File: src/rtl/clock_pkg.sv
// Shared types and default constants for the clock adjust controller.
package clock_pkg;

  typedef enum logic {
    NORM = 1'b0,
    EDIT = 1'b1
  } state_t;

  localparam int unsigned NFIELD_DEF        = 3;
  localparam int unsigned TIMEOUT_TICKS_DEF = 30;
  localparam int unsigned REPEAT_DLY_DEF    = 2;

endpackage

File: src/rtl/tick_counter.sv
// Saturating event counter: clr has priority, en advances the count until it
// holds at MAX; done_c is high while the count sits at MAX.
module tick_counter #(
  parameter int unsigned MAX = 4
) (
  input  logic CLK,
  input  logic RST,
  input  logic clr,
  input  logic en,
  output logic done_c
);

  localparam int unsigned W = $clog2(MAX + 1);

  logic [W-1:0] cnt;

  // Count enabled events, stop at MAX, never wrap.
  always_ff @(posedge CLK or posedge RST) begin
    if (RST) begin
      cnt <= '0;
    end else if (clr) begin
      cnt <= '0;
    end else if (en && (cnt != W'(MAX))) begin
      cnt <= cnt + W'(1);
    end
  end

  assign done_c = (cnt == W'(MAX));

endmodule

File: src/rtl/clock_adjust_ctrl.sv
// Time-setting controller: MODE toggles edit mode, SELECT walks the edited
// field downward, ADJUST (+DOWN) pulses INC/DEC for the selected field, the
// selected field blinks at 2 Hz, and idle edit mode times out back to NORM.
// Optional auto-repeat on a held adjust button: define CLOCK_ADJ_AUTOREPEAT_EN.
module clock_adjust_ctrl
  import clock_pkg::*;
#(
  parameter int unsigned NFIELD        = NFIELD_DEF,
  parameter int unsigned TIMEOUT_TICKS = TIMEOUT_TICKS_DEF,
  parameter int unsigned REPEAT_DLY    = REPEAT_DLY_DEF
) (
  input  logic                      CLK,
  input  logic                      RST,
  input  logic                      SIG2HZ,
  input  logic                      MODE,
  input  logic                      SELECT,
  input  logic                      ADJUST,
  input  logic                      DOWN,
  input  logic                      ADJ_HELD,
  output logic [NFIELD-1:0]         INC,
  output logic [NFIELD-1:0]         DEC,
  output logic [NFIELD-1:0]         ON,
  output logic                      EDIT,
  output logic [$clog2(NFIELD)-1:0] SEL
);

  localparam int unsigned SW = $clog2(NFIELD);

  state_t        state_q, state_d;
  logic [SW-1:0] sel_q, sel_d;
  logic          sig_q;
  logic          rise;
  logic          in_edit;
  logic          to_clr, to_done_c;
  logic          rep_pulse;
  logic          adj_evt;

  assign rise    = SIG2HZ & ~sig_q;
  assign in_edit = (state_q == clock_pkg::EDIT);

  // Inactivity timer: held at zero outside edit mode and by any button activity.
  assign to_clr = ~in_edit | MODE | SELECT | ADJUST | ADJ_HELD;

  tick_counter #(
    .MAX (TIMEOUT_TICKS)
  ) u_timeout (
    .CLK    (CLK),
    .RST    (RST),
    .clr    (to_clr),
    .en     (rise),
    .done_c (to_done_c)
  );

`ifdef CLOCK_ADJ_AUTOREPEAT_EN
  logic rep_clr, rep_done_c;

  // Repeat delay: counts 2 Hz edges while adjust is held in edit mode.
  assign rep_clr = ~in_edit | ~ADJ_HELD | SELECT | MODE;

  tick_counter #(
    .MAX (REPEAT_DLY)
  ) u_repeat (
    .CLK    (CLK),
    .RST    (RST),
    .clr    (rep_clr),
    .en     (rise),
    .done_c (rep_done_c)
  );

  assign rep_pulse = in_edit & ADJ_HELD & rep_done_c & rise;
`else
  logic unused_repeat_dly;

  assign unused_repeat_dly = |REPEAT_DLY;
  assign rep_pulse         = 1'b0;
`endif

  // A repeat edge and a manual ADJUST in the same cycle merge into one pulse.
  assign adj_evt = ADJUST | rep_pulse;

  // State, field index and 2 Hz edge-detect registers.
  always_ff @(posedge CLK or posedge RST) begin
    if (RST) begin
      state_q <= clock_pkg::NORM;
      sel_q   <= '0;
      sig_q   <= 1'b0;
    end else begin
      state_q <= state_d;
      sel_q   <= sel_d;
      sig_q   <= SIG2HZ;
    end
  end

  // Next state: MODE beats SELECT beats ADJUST; timeout loses to any activity.
  always_comb begin
    state_d = state_q;
    sel_d   = sel_q;
    case (state_q)
      clock_pkg::NORM: begin
        if (MODE) begin
          state_d = clock_pkg::EDIT;
          sel_d   = '0;
        end
      end
      clock_pkg::EDIT: begin
        if (MODE) begin
          state_d = clock_pkg::NORM;
          sel_d   = '0;
        end else if (SELECT) begin
          sel_d = (sel_q == '0) ? SW'(NFIELD - 1) : (sel_q - SW'(1));
        end else if (to_done_c && !ADJUST && !ADJ_HELD) begin
          state_d = clock_pkg::NORM;
          sel_d   = '0;
        end
      end
      default: begin
        state_d = clock_pkg::NORM;
        sel_d   = '0;
      end
    endcase
  end

  // Same-cycle adjust pulses and per-field blink enables.
  always_comb begin
    INC = '0;
    DEC = '0;
    ON  = '1;
    if (!RST && in_edit && adj_evt && !MODE && !SELECT) begin
      if (DOWN) begin
        DEC = NFIELD'(1) << sel_q;
      end else begin
        INC = NFIELD'(1) << sel_q;
      end
    end
    for (int i = 0; i < int'(NFIELD); i++) begin
      if (in_edit && (sel_q == SW'(i)) && SIG2HZ) begin
        ON[i] = 1'b0;
      end
    end
  end

  assign EDIT = in_edit;
  assign SEL  = in_edit ? sel_q : '0;

endmodule

File: config.mk
export PLATFORM = ihp-sg13g2
export DESIGN_NAME = clock_adjust_ctrl
export DESIGN_NICKNAME = d
export VERILOG_FILES = /design/src/rtl/clock_pkg.sv /design/src/rtl/tick_counter.sv /design/src/rtl/clock_adjust_ctrl.sv
export SDC_FILE = /design/constraint.sdc
export NUM_CORES = 1
export LEC_CHECK = 0
export ABC_CLOCK_PERIOD_IN_PS = 1500
export BUFFER_PORTS_ARGS = -buffer_cell sg13g2_buf_4
export CORE_AREA = 25 25 88 91
export DETAILED_ROUTE_END_ITERATION = 16
export DIE_AREA = 0 0 113 116
export GPL_TIMING_DRIVEN = 0
export PLACE_DENSITY = 0.53
export SLEW_MARGIN = 30
export SYNTH_ARGS = -nofsm -noshare
export SYNTH_HDL_FRONTEND = slang
export SYNTH_SLANG_ARGS = --single-unit
File: constraint.sdc
create_clock -name CLK -period 1.5 [get_ports CLK]
set_input_delay 0.075 -clock CLK [delete_from_list [all_inputs] [get_ports CLK]]
set_output_delay 0.075 -clock CLK [all_outputs]
set_load 0.02 [all_outputs]
File: ihp-sg13g2_excerpts/config.mk
# Excerpt of ihp-sg13g2/config.mk
# The design's config.mk overrides what is set with ?=.
export DONT_USE_CELLS += \
sg13g2_lgcp_1 \
sg13g2_sighold \
sg13g2_slgcp_1 \
sg13g2_dfrbp_2
export MIN_ROUTING_LAYER    ?= Metal2
export MAX_ROUTING_LAYER    ?= Metal5
File: ihp-sg13g2_excerpts/tech.lef
# Excerpt of ihp-sg13g2/lef/sg13g2_tech.lef
LAYER Metal2
  TYPE ROUTING ;
  DIRECTION VERTICAL ;
  PITCH 0.48 ;
  WIDTH 0.20 ;
END Metal2
LAYER Metal3
  TYPE ROUTING ;
  DIRECTION HORIZONTAL ;
  PITCH 0.42 ;
  WIDTH 0.20 ;
END Metal3
LAYER Metal4
  TYPE ROUTING ;
  DIRECTION VERTICAL ;
  PITCH 0.48 ;
  WIDTH 0.20 ;
END Metal4
LAYER Metal5
  TYPE ROUTING ;
  DIRECTION HORIZONTAL ;
  PITCH 0.42 ;
  WIDTH 0.20 ;
END Metal5
# Excerpt of ihp-sg13g2/lef/sg13g2_stdcell.lef
SITE CoreSite
  CLASS CORE ;
  SIZE 0.48 BY 3.78 ;
END CoreSite
File: ihp-sg13g2_excerpts/setRC.tcl
# Excerpt of ihp-sg13g2/setRC.tcl
# kohm/um and pF/um, for estimates until the routed wires are extracted.
set_layer_rc -layer Metal2 -resistance 2.53519E-03 -capacitance 1.69121E-04
set_layer_rc -layer Metal3 -resistance 1.54329E-03 -capacitance 1.82832E-04
set_layer_rc -layer Metal4 -resistance 6.31424E-04 -capacitance 1.66454E-04
set_layer_rc -layer Metal5 -resistance 6.84051E-04 -capacitance 8.57431E-05
set_wire_rc -signal -resistance 2.07259E-03 -capacitance 1.73072E-04
set_wire_rc -clock -resistance 2.48603E-03 -capacitance 1.44812E-04
File: ihp-sg13g2_excerpts/cells.lib
/* An excerpt, not the whole library; the values are those that the flow read. It holds, for a
   selection of cell families, the type with the most instances after synthesis. It also covers part
   of the worst setup path after synthesis. Delay tables are given for some arcs of that path.
   Further tables are examples, with their first few index points only. Other cells, attributes and
   tables are omitted. */
/* ihp-sg13g2/lib/sg13g2_stdcell_typ_1p20V_25C.lib */
library (sg13g2_stdcell_typ_1p20V_25C) {
  delay_model : table_lookup;
  capacitive_load_unit (1,pf);
  leakage_power_unit : "1pW";
  time_unit : "1ns";
  voltage_unit : "1V";
  nom_temperature : 25;
  nom_voltage : 1.2;
  operating_conditions (sg13g2_stdcell_typ_1p20V_25C) {
    process : 1;
    temperature : 25;
    voltage : 1.2;
  }
  power_lut_template (POWER_7x7ds1) {
    variable_1 : input_transition_time;
    variable_2 : total_output_net_capacitance;
  }
  lu_table_template (TIMING_DELAY_7x7ds1) {
    variable_1 : input_net_transition;
    variable_2 : total_output_net_capacitance;
  }
  power_lut_template (passive_POWER_7x1ds1) {
    variable_1 : input_transition_time;
  }
  cell (sg13g2_and2_1) {
    area : 9.072;
    cell_leakage_power : 137.61;
    pin (X) {
      direction : "output";
      function : "(A*B)";
    }
    pin (A) {
      direction : "input";
      capacitance : 0.00254256;
      rise_capacitance : 0.00254437;
      fall_capacitance : 0.00254074;
    }
    pin (B) {
      direction : "input";
      capacitance : 0.00253612;
      rise_capacitance : 0.0025895;
      fall_capacitance : 0.00248274;
    }
  }
  cell (sg13g2_dfrbpq_1) {
    area : 48.9888;
    cell_leakage_power : 510.516;
    pin (Q) {
      direction : "output";
      function : "IQ";
    }
    pin (CLK) {
      direction : "input";
      capacitance : 0.00276968;
      rise_capacitance : 0.00296935;
      fall_capacitance : 0.00253673;
      internal_power () {
        rise_power (passive_POWER_7x1ds1) {
          index_1 ("0.0186, 0.0966");
          values ( \
            "0.0110468, 0.0106605" \
          );
        }
      }
    }
    pin (D) {
      direction : "input";
      capacitance : 0.00141962;
      rise_capacitance : 0.00140953;
      fall_capacitance : 0.00142972;
    }
    pin (RESET_B) {
      direction : "input";
      capacitance : 0.00508666;
      rise_capacitance : 0.00509659;
      fall_capacitance : 0.00507838;
    }
    ff (IQ,IQN) {
      clear : "RESET_B'";
      clocked_on : "CLK";
      next_state : "D";
    }
  }
  cell (sg13g2_nand2_1) {
    area : 7.2576;
    cell_leakage_power : 81.2456;
    pin (Y) {
      direction : "output";
      function : "!(A*B)";
    }
    pin (A) {
      direction : "input";
      capacitance : 0.00288593;
      rise_capacitance : 0.00292764;
      fall_capacitance : 0.00284422;
    }
    pin (B) {
      direction : "input";
      capacitance : 0.00297812;
      rise_capacitance : 0.00309603;
      fall_capacitance : 0.0028602;
    }
  }
  cell (sg13g2_nand2b_2) {
    area : 14.5152;
    pin (Y) {
      direction : "output";
      function : "!(!A_N*B)";
      timing () {
        related_pin : "B";
        timing_sense : negative_unate;
        timing_type : combinational;
        cell_fall (TIMING_DELAY_7x7ds1) {
          index_1 ("0.0186, 0.0966, 0.174, 0.3294, 0.6408, 1.263, 2.5074");
          index_2 ("0.001, 0.0468, 0.078, 0.1296, 0.216, 0.36, 0.6");
          values ( \
            "0.0274965, 0.129096, 0.195818, 0.305778, 0.489816, 0.795967, 1.30659", \
            "0.0485484, 0.170376, 0.237851, 0.348011, 0.532262, 0.838785, 1.34963", \
            "0.0602434, 0.206255, 0.277839, 0.389677, 0.573805, 0.880281, 1.39175", \
            "0.0761152, 0.262702, 0.346226, 0.467526, 0.655995, 0.963397, 1.47363", \
            "0.099079, 0.347005, 0.453088, 0.598841, 0.810331, 1.13004, 1.64208", \
            "0.131598, 0.468002, 0.607383, 0.796731, 1.05601, 1.42521, 1.97253", \
            "0.178514, 0.631787, 0.824381, 1.07649, 1.41881, 1.88333, 2.53376" \
          );
        }
      }
    }
    pin (A_N) {
      direction : "input";
      capacitance : 0.00219968;
      rise_capacitance : 0.00223209;
      fall_capacitance : 0.00216728;
    }
    pin (B) {
      direction : "input";
      capacitance : 0.00561566;
      rise_capacitance : 0.00570838;
      fall_capacitance : 0.00552294;
    }
  }
  cell (sg13g2_nor2b_1) {
    area : 9.072;
    cell_leakage_power : 130.258;
    pin (Y) {
      direction : "output";
      function : "!(A+!B_N)";
      internal_power () {
        related_pin : "B_N";
        rise_power (POWER_7x7ds1) {
          index_1 ("0.0186, 0.0966, 0.174");
          index_2 ("0.001, 0.0234");
          values ( \
            "0.00436584, 0.0045332", \
            "0.00426615, 0.00448037", \
            "0.00423278, 0.00442954" \
          );
        }
      }
    }
    pin (A) {
      direction : "input";
      capacitance : 0.00292348;
      rise_capacitance : 0.00299738;
      fall_capacitance : 0.00284958;
    }
    pin (B_N) {
      direction : "input";
      capacitance : 0.00226593;
      rise_capacitance : 0.00229613;
      fall_capacitance : 0.00223574;
    }
  }
  cell (sg13g2_or4_1) {
    area : 14.5152;
    pin (X) {
      direction : "output";
      function : "(A+B+C+D)";
      timing () {
        related_pin : "C";
        timing_sense : positive_unate;
        timing_type : combinational;
        cell_fall (TIMING_DELAY_7x7ds1) {
          index_1 ("0.0186, 0.0966, 0.174, 0.3294, 0.6408, 1.263, 2.5074");
          index_2 ("0.001, 0.0234, 0.039, 0.0648, 0.108, 0.18, 0.3");
          values ( \
            "0.166238, 0.252877, 0.294672, 0.356589, 0.454799, 0.615515, 0.882243", \
            "0.191865, 0.279143, 0.320768, 0.382448, 0.481033, 0.642073, 0.908289", \
            "0.213231, 0.301363, 0.343039, 0.405562, 0.50387, 0.664672, 0.931329", \
            "0.247228, 0.338341, 0.380683, 0.443769, 0.542969, 0.704174, 0.971078", \
            "0.297217, 0.393971, 0.437515, 0.501449, 0.600507, 0.762731, 1.03029", \
            "0.365647, 0.474943, 0.520786, 0.586176, 0.686071, 0.84759, 1.11574", \
            "0.463388, 0.592386, 0.643482, 0.712625, 0.816076, 0.978397, 1.24595" \
          );
        }
      }
    }
    pin (A) {
      direction : "input";
      capacitance : 0.00258785;
      rise_capacitance : 0.00260102;
      fall_capacitance : 0.00257468;
    }
    pin (B) {
      direction : "input";
      capacitance : 0.00249715;
      rise_capacitance : 0.00253225;
      fall_capacitance : 0.00246206;
    }
    pin (C) {
      direction : "input";
      capacitance : 0.00246439;
      rise_capacitance : 0.00251537;
      fall_capacitance : 0.00241342;
    }
    pin (D) {
      direction : "input";
      capacitance : 0.00238229;
      rise_capacitance : 0.00248657;
      fall_capacitance : 0.00227801;
    }
  }
}
# Word-level counts from Yosys, hierarchy flattened
# Cells that the tools add are included.
[word_totals] inputBits=8 register_bits=9
[classes] n_eq_ne=6 shift=1 n_reduce_logical=21 n_bitwise=7 n_addsub=2 n_mux=21
[ops] operator="logical AND 1 bit" count=13
[ops] operator="two-way mux 2 bit" count=6
[ops] operator="two-way mux 3 bit" count=4
[ops] operator="two-way mux 5 bit" count=2
[ops] operator="two-way mux 1 bit" count=7
[ops] operator="adder 5 x 1 -> 5 bit (second input constant)" count=1
[ops] operator="equality test 5 bit (second input constant)" count=1
[ops] operator="zero test 1 bit" count=5
[ops] operator="!= test 5 bit (second input constant)" count=1
[ops] operator="!= test 4 x 3 -> 1 bit (second input constant)" count=1
[ops] operator="OR 1 bit" count=4
[ops] operator="one-hot mux 2 bit (2 select lines)" count=1
[ops] operator="left shift 1 x 2 -> 3 bit (first input constant)" count=1
[ops] operator="equality test 2 x 1 -> 1 bit (second input constant)" count=1
[ops] operator="equality test 2 bit (second input constant)" count=1
[ops] operator="zero test 2 bit" count=1
[ops] operator="!= test 2 bit (second input constant)" count=1
[ops] operator="NOT 1 bit" count=2
[ops] operator="one-hot mux 1 bit (2 select lines)" count=1
[ops] operator="AND reduction 2 bit" count=1
[ops] operator="nonzero test 2 bit" count=1
[ops] operator="subtractor 2 x 1 -> 2 bit (second input constant)" count=1
[ops] operator="AND 1 bit" count=1

# Longest topological paths before layout
[logic_depth] depth_word=7 mapped_depth=4

# Hierarchy
# Synthesis repeated with hierarchy kept, for this count alone.
[hier_totals] cells_unflattened=71 area_unflattened_um2=1054.1
[by_module_without_submodules] mod="clock_adjust_ctrl" instances=1 cells_per_inst=47 area_per_inst_um2=624.1
[by_module_without_submodules] mod="tick_counter" instances=1 cells_per_inst=24 area_per_inst_um2=430.0

# Least setup slack after synthesis
# Ideal clock, no wire load.
[synth_path] path_type="register to output" from="register state_q (netlist: EDIT)" to="output port DEC[0]" slack_ns=0.644 required_ns=1.425 t_arrival_ns=0.781 n_path_buf=0 stages_incl_launch_ff=4 path_cell_list="dfrbpq_1 > nand2b_2 > or4_1 > nor2b_1"
[synth_via] elab_chain_cells=5
[synth_lines] item="start: declaration" line="clock_adjust_ctrl.sv:29" text="state_t state_q, state_d;"
[synth_lines] item="start signal: assignment" line="clock_adjust_ctrl.sv:84" text="state_q <= clock_pkg::NORM;"
[synth_lines] item="start signal: assignment" line="clock_adjust_ctrl.sv:88" text="state_q <= state_d;"
[synth_lines] item="logical AND 1 bit (4 in a row)" line="clock_adjust_ctrl.sv:128" text="if (!RST && in_edit && adj_evt && !MODE && !SELECT) begin"
[synth_lines] item="two-way mux 3 bit" line="clock_adjust_ctrl.sv:128"
[synth_lines] item="end: declaration" line="clock_adjust_ctrl.sv:21" text="output logic [NFIELD-1:0] DEC,"
# No other way between the ends.

# Final worst setup path
[layout_path] from="register state_q (netlist: EDIT)" to="output port DEC[1]"
# Same word-level chain as after synthesis.

# The excerpt's cells in the synthesized netlist
[synth_cells_by_type] cell_type="nor2b_1" count=12 total_area_um2=108.9
[synth_cells_by_type] cell_type="dfrbpq_1" count=9 total_area_um2=440.9
[synth_cells_by_type] cell_type="and2_1" count=5 total_area_um2=45.4
[synth_cells_by_type] cell_type="nand2_1" count=5 total_area_um2=36.3
[synth_cells_by_type] cell_type="nand2b_2" count=1 total_area_um2=14.5
[synth_cells_by_type] cell_type="or4_1" count=1 total_area_um2=14.5
[synth_cells_by_type] cell_type="other types (18)" count=41 total_area_um2=448.1
[synth_cells_by_type] cell_type="all cells" count=74 total_area_um2=1108.6

# Worst setup path after synthesis, arc by arc
# Ideal clock, no wire load.
[synth_path_start] path_type="register to output" launch_clock_arrival_ns=0.0000
[synth_path_arcs] cell_type="dfrbpq_1" pins="CLK -> Q" edge_in_out="rise -> rise" input_transition_ns=0.0000 load_cap_pF=0.0472 arc_delay_ns=0.2785
[synth_path_arcs] cell_type="nand2b_2" pins="B -> Y" edge_in_out="rise -> fall" input_transition_ns=0.1982 load_cap_pF=0.0174 arc_delay_ns=0.1173
[synth_path_arcs] cell_type="or4_1" pins="C -> X" edge_in_out="fall -> fall" input_transition_ns=0.0916 load_cap_pF=0.0086 arc_delay_ns=0.2196
[synth_path_arcs] cell_type="nor2b_1" pins="A -> Y" edge_in_out="fall -> rise" input_transition_ns=0.0598 load_cap_pF=0.0200 arc_delay_ns=0.1656
[synth_capture] t_arrival_ns=0.7810 required_ns=1.4250 slack_ns=0.6440

==> out/metrics.cfg <==
[die]
die_h_um = 116
core_area_um2 = 4010
die_w_um = 113
start_util_pct = 27.6
ios = 20
nWellTaps = 0
die-area_um2 = 13100
placementRows = 17

[synthesis]
yosysWarnings = 1
yosysMostFrequentCell = nor2b_1
synth_common_cells = nor2b_1 (12), dfrbpq_1 (9), and2_1 (5), nand2_1 (5), nor3_1 (5)
netlist_instances = 74
syn_area_um2 = 1110
synth_area_leaders = dfrbpq_1 (40%), nor2b_1 (9.8%), and2_1 (4.1%), nor3_1 (4.1%), and3_1 (3.4%)
synth_area_per_cell_um2 = 15.0
synth-seq-cells = 9
yosysTopAreaCell = dfrbpq_1
yosysTopAreaCellShare_pct = 39.8
ys.flop_type = dfrbpq_1
synthDistinctLibCells = 24
syn_nets = 82
yosysSeqAreaShare_pct = 39.8

[route]
wl_per_cell_um = 25.6
vias = 588
via_per_inst = 5.88
first_iter_violations = 47
wl_metal3_um = 1200
ant_nets = 0
wl_metal2_um = 1340
dr_wl_metal4_um = 20
drt_wl_total_um = 2560
drt-pass1-iter-count = 4
drc = 0

[critical_path]
r2r_cells = 4
criticalPathCategory = register to output pin
start_kind = register
endpoint_kind = output pin
arrival_ns = 1.11
worstPathRequired_ns = 1.42
critPathMaxFanout = 8
reg2reg_to = u_timeout.cnt[3]$_DFFE_PP0P_
crit_start = EDIT$_DFF_PP0_
r2r-start = EDIT$_DFF_PP0_
r2r_slack_ns = 0.57

[clock_tree]
path_clk_slew_ns = 0.06
clockBufferDepth = 2
postCtsSetupRepairBufs = 0
cts_hold_buffers = 0
cts_tree = built
ctsResizeCount = 0
h-tree-depth = 1
cts_sinks = 9
clk_latency_ns = 0.16
cts_buffers = 3
cts-root-buf = buf_2

[layout]
final_area_um2 = 1430
final_util_pct = 35.7
fill_cells = 274
area.growth.synth_to_final_pct = 29.1
drive_gt1_share_pct = 25.0
nets = 109
final-instance-count-excl-fill = 100
diodes = 0

[grt]
grt_pass1_vias = 619
overflow = 0
antenna_found_initial = 0
grtUsageTotal_pct = 2.85
grt_pass1_wl_um = 4020
grt_max_degree = 9

[placement]
place_congestion = 0.512
dpl_cell_area_um2 = 1400
dp_cells = 96
port_buffers = 18
place_ws_ns = 0.485
hpwl_um = 2160

[timing]
hold_violations = 0
setup_viol = 0
fmax_mhz = 847
fin_crit_sh_pct = 78.7
rsz0062_at_grt = no
min_period_ns = 1.18
setup-tns-final_ns = 0
fin_ws_ns = 0.320
worst_pin_slew_ns = 0.250
drv_fanout = 0
slew_violations = 0
slew_headroom_pct = 90.0
final.setup_skew_ns = 0.0124

[worst_hold_path]
min_to = sig_q$_DFF_PP0_
min_path_type = input pin to register
whs_path_depth = 1
min-delay-start = SIG2HZ

[run_status]
outcome = finished clean

[power]
vdd_drop_max_mv = 1.95
p_leak_nw = 166
p_per_area_nw_per_um2 = 370

[run]
drv_cap = 0

==> state kept, by name, indices dropped and copies added, names as in the netlist <==
name / cells
EDIT: 1
sig_q: 1
u_timeout.cnt: 5
sel_q: 2
==> cells by family (layout without fill, tap and decap cells) <==
logic type,Yosys count,after routing,synth area share [%]
flip-flops,9,9,39.8
multiplexers,2,2,3.27
XOR/XNOR,1,1,1.31
AND/OR/NAND/NOR,47,47,42.7
buffers and inverters,5,31,4.09
AO/OA/AOI/OAI,10,10,8.83
==> report_power, final <==
| group | total, mW | switching [mW] | internal, mW |
|---|---|---|---|
| sequential | 0.341 | 0.00721 | 0.334 |
| combinational | 0.0944 | 0.0479 | 0.0465 |
| clock | 0.0938 | 0.0519 | 0.0417 |
| total | 0.529 | 0.107 | 0.422 |
==> through the flow <==
step                power (mW)  hold slack [ns]
finish                   0.529           0.0200
global route             0.553          0.00721
CTS                      0.532           0.0185
detailed placement       0.441            0.196
global placement         0.436            0.193
floorplan                0.398            0.107
==> how the worst max path moves through the flow <==
stage          slack (ns)      to  cells past startpoint
2_1_floorplan        0.64  DEC[0]                      3
3_3_place_gp         0.57  DEC[0]                      4
3_5_place_dp         0.48  DEC[1]                      5
4_1_cts              0.30  DEC[1]                      5
5_1_grt              0.20  DEC[1]                      5
6_report             0.32  DEC[1]                      5
==> cell usage in the layout (no fill, tap or decap), drive strengths merged, types with 4 or more instances in the layout <==
cell	instances
a21oi	4
nand2	5
and2	5
nor3	6
nor2b	12
buf	26
inv	5
o21ai	4
dfrbpq	9
==> worst max-delay path, stage by stage (launching register included) <==
cell,delay (ns)
dfrbpq_1,0.21
buf_1,0.18
nand2b_2,0.13
or4_1,0.24
nor2b_1,0.08
buf_4,0.12
==> routing by layer <==
metal   up-vias  track usage [%]  share of wire (%)
Metal2      261             7.07                 52
Metal4        0                0               0.78
Metal1      319                -                  -
Metal3        8             4.56                 47
Metal5        -                0                  0
==> area by class of cell <==
cell class / instances / area, um^2 / area share, %
Timing Repair Buffer: 22 / 290 / 20.3
Buffer: 1 / 23.6 / 1.65
Clock buffer: 3 / 27.2 / 1.90
Multi-Input combinational cell: 60 / 622 / 43.5
Clock inverter: 1 / 5.44 / 0.380
Inverter: 4 / 21.8 / 1.52
Sequential cell: 9 / 441 / 30.8
(Power assumes the default switching activity.)
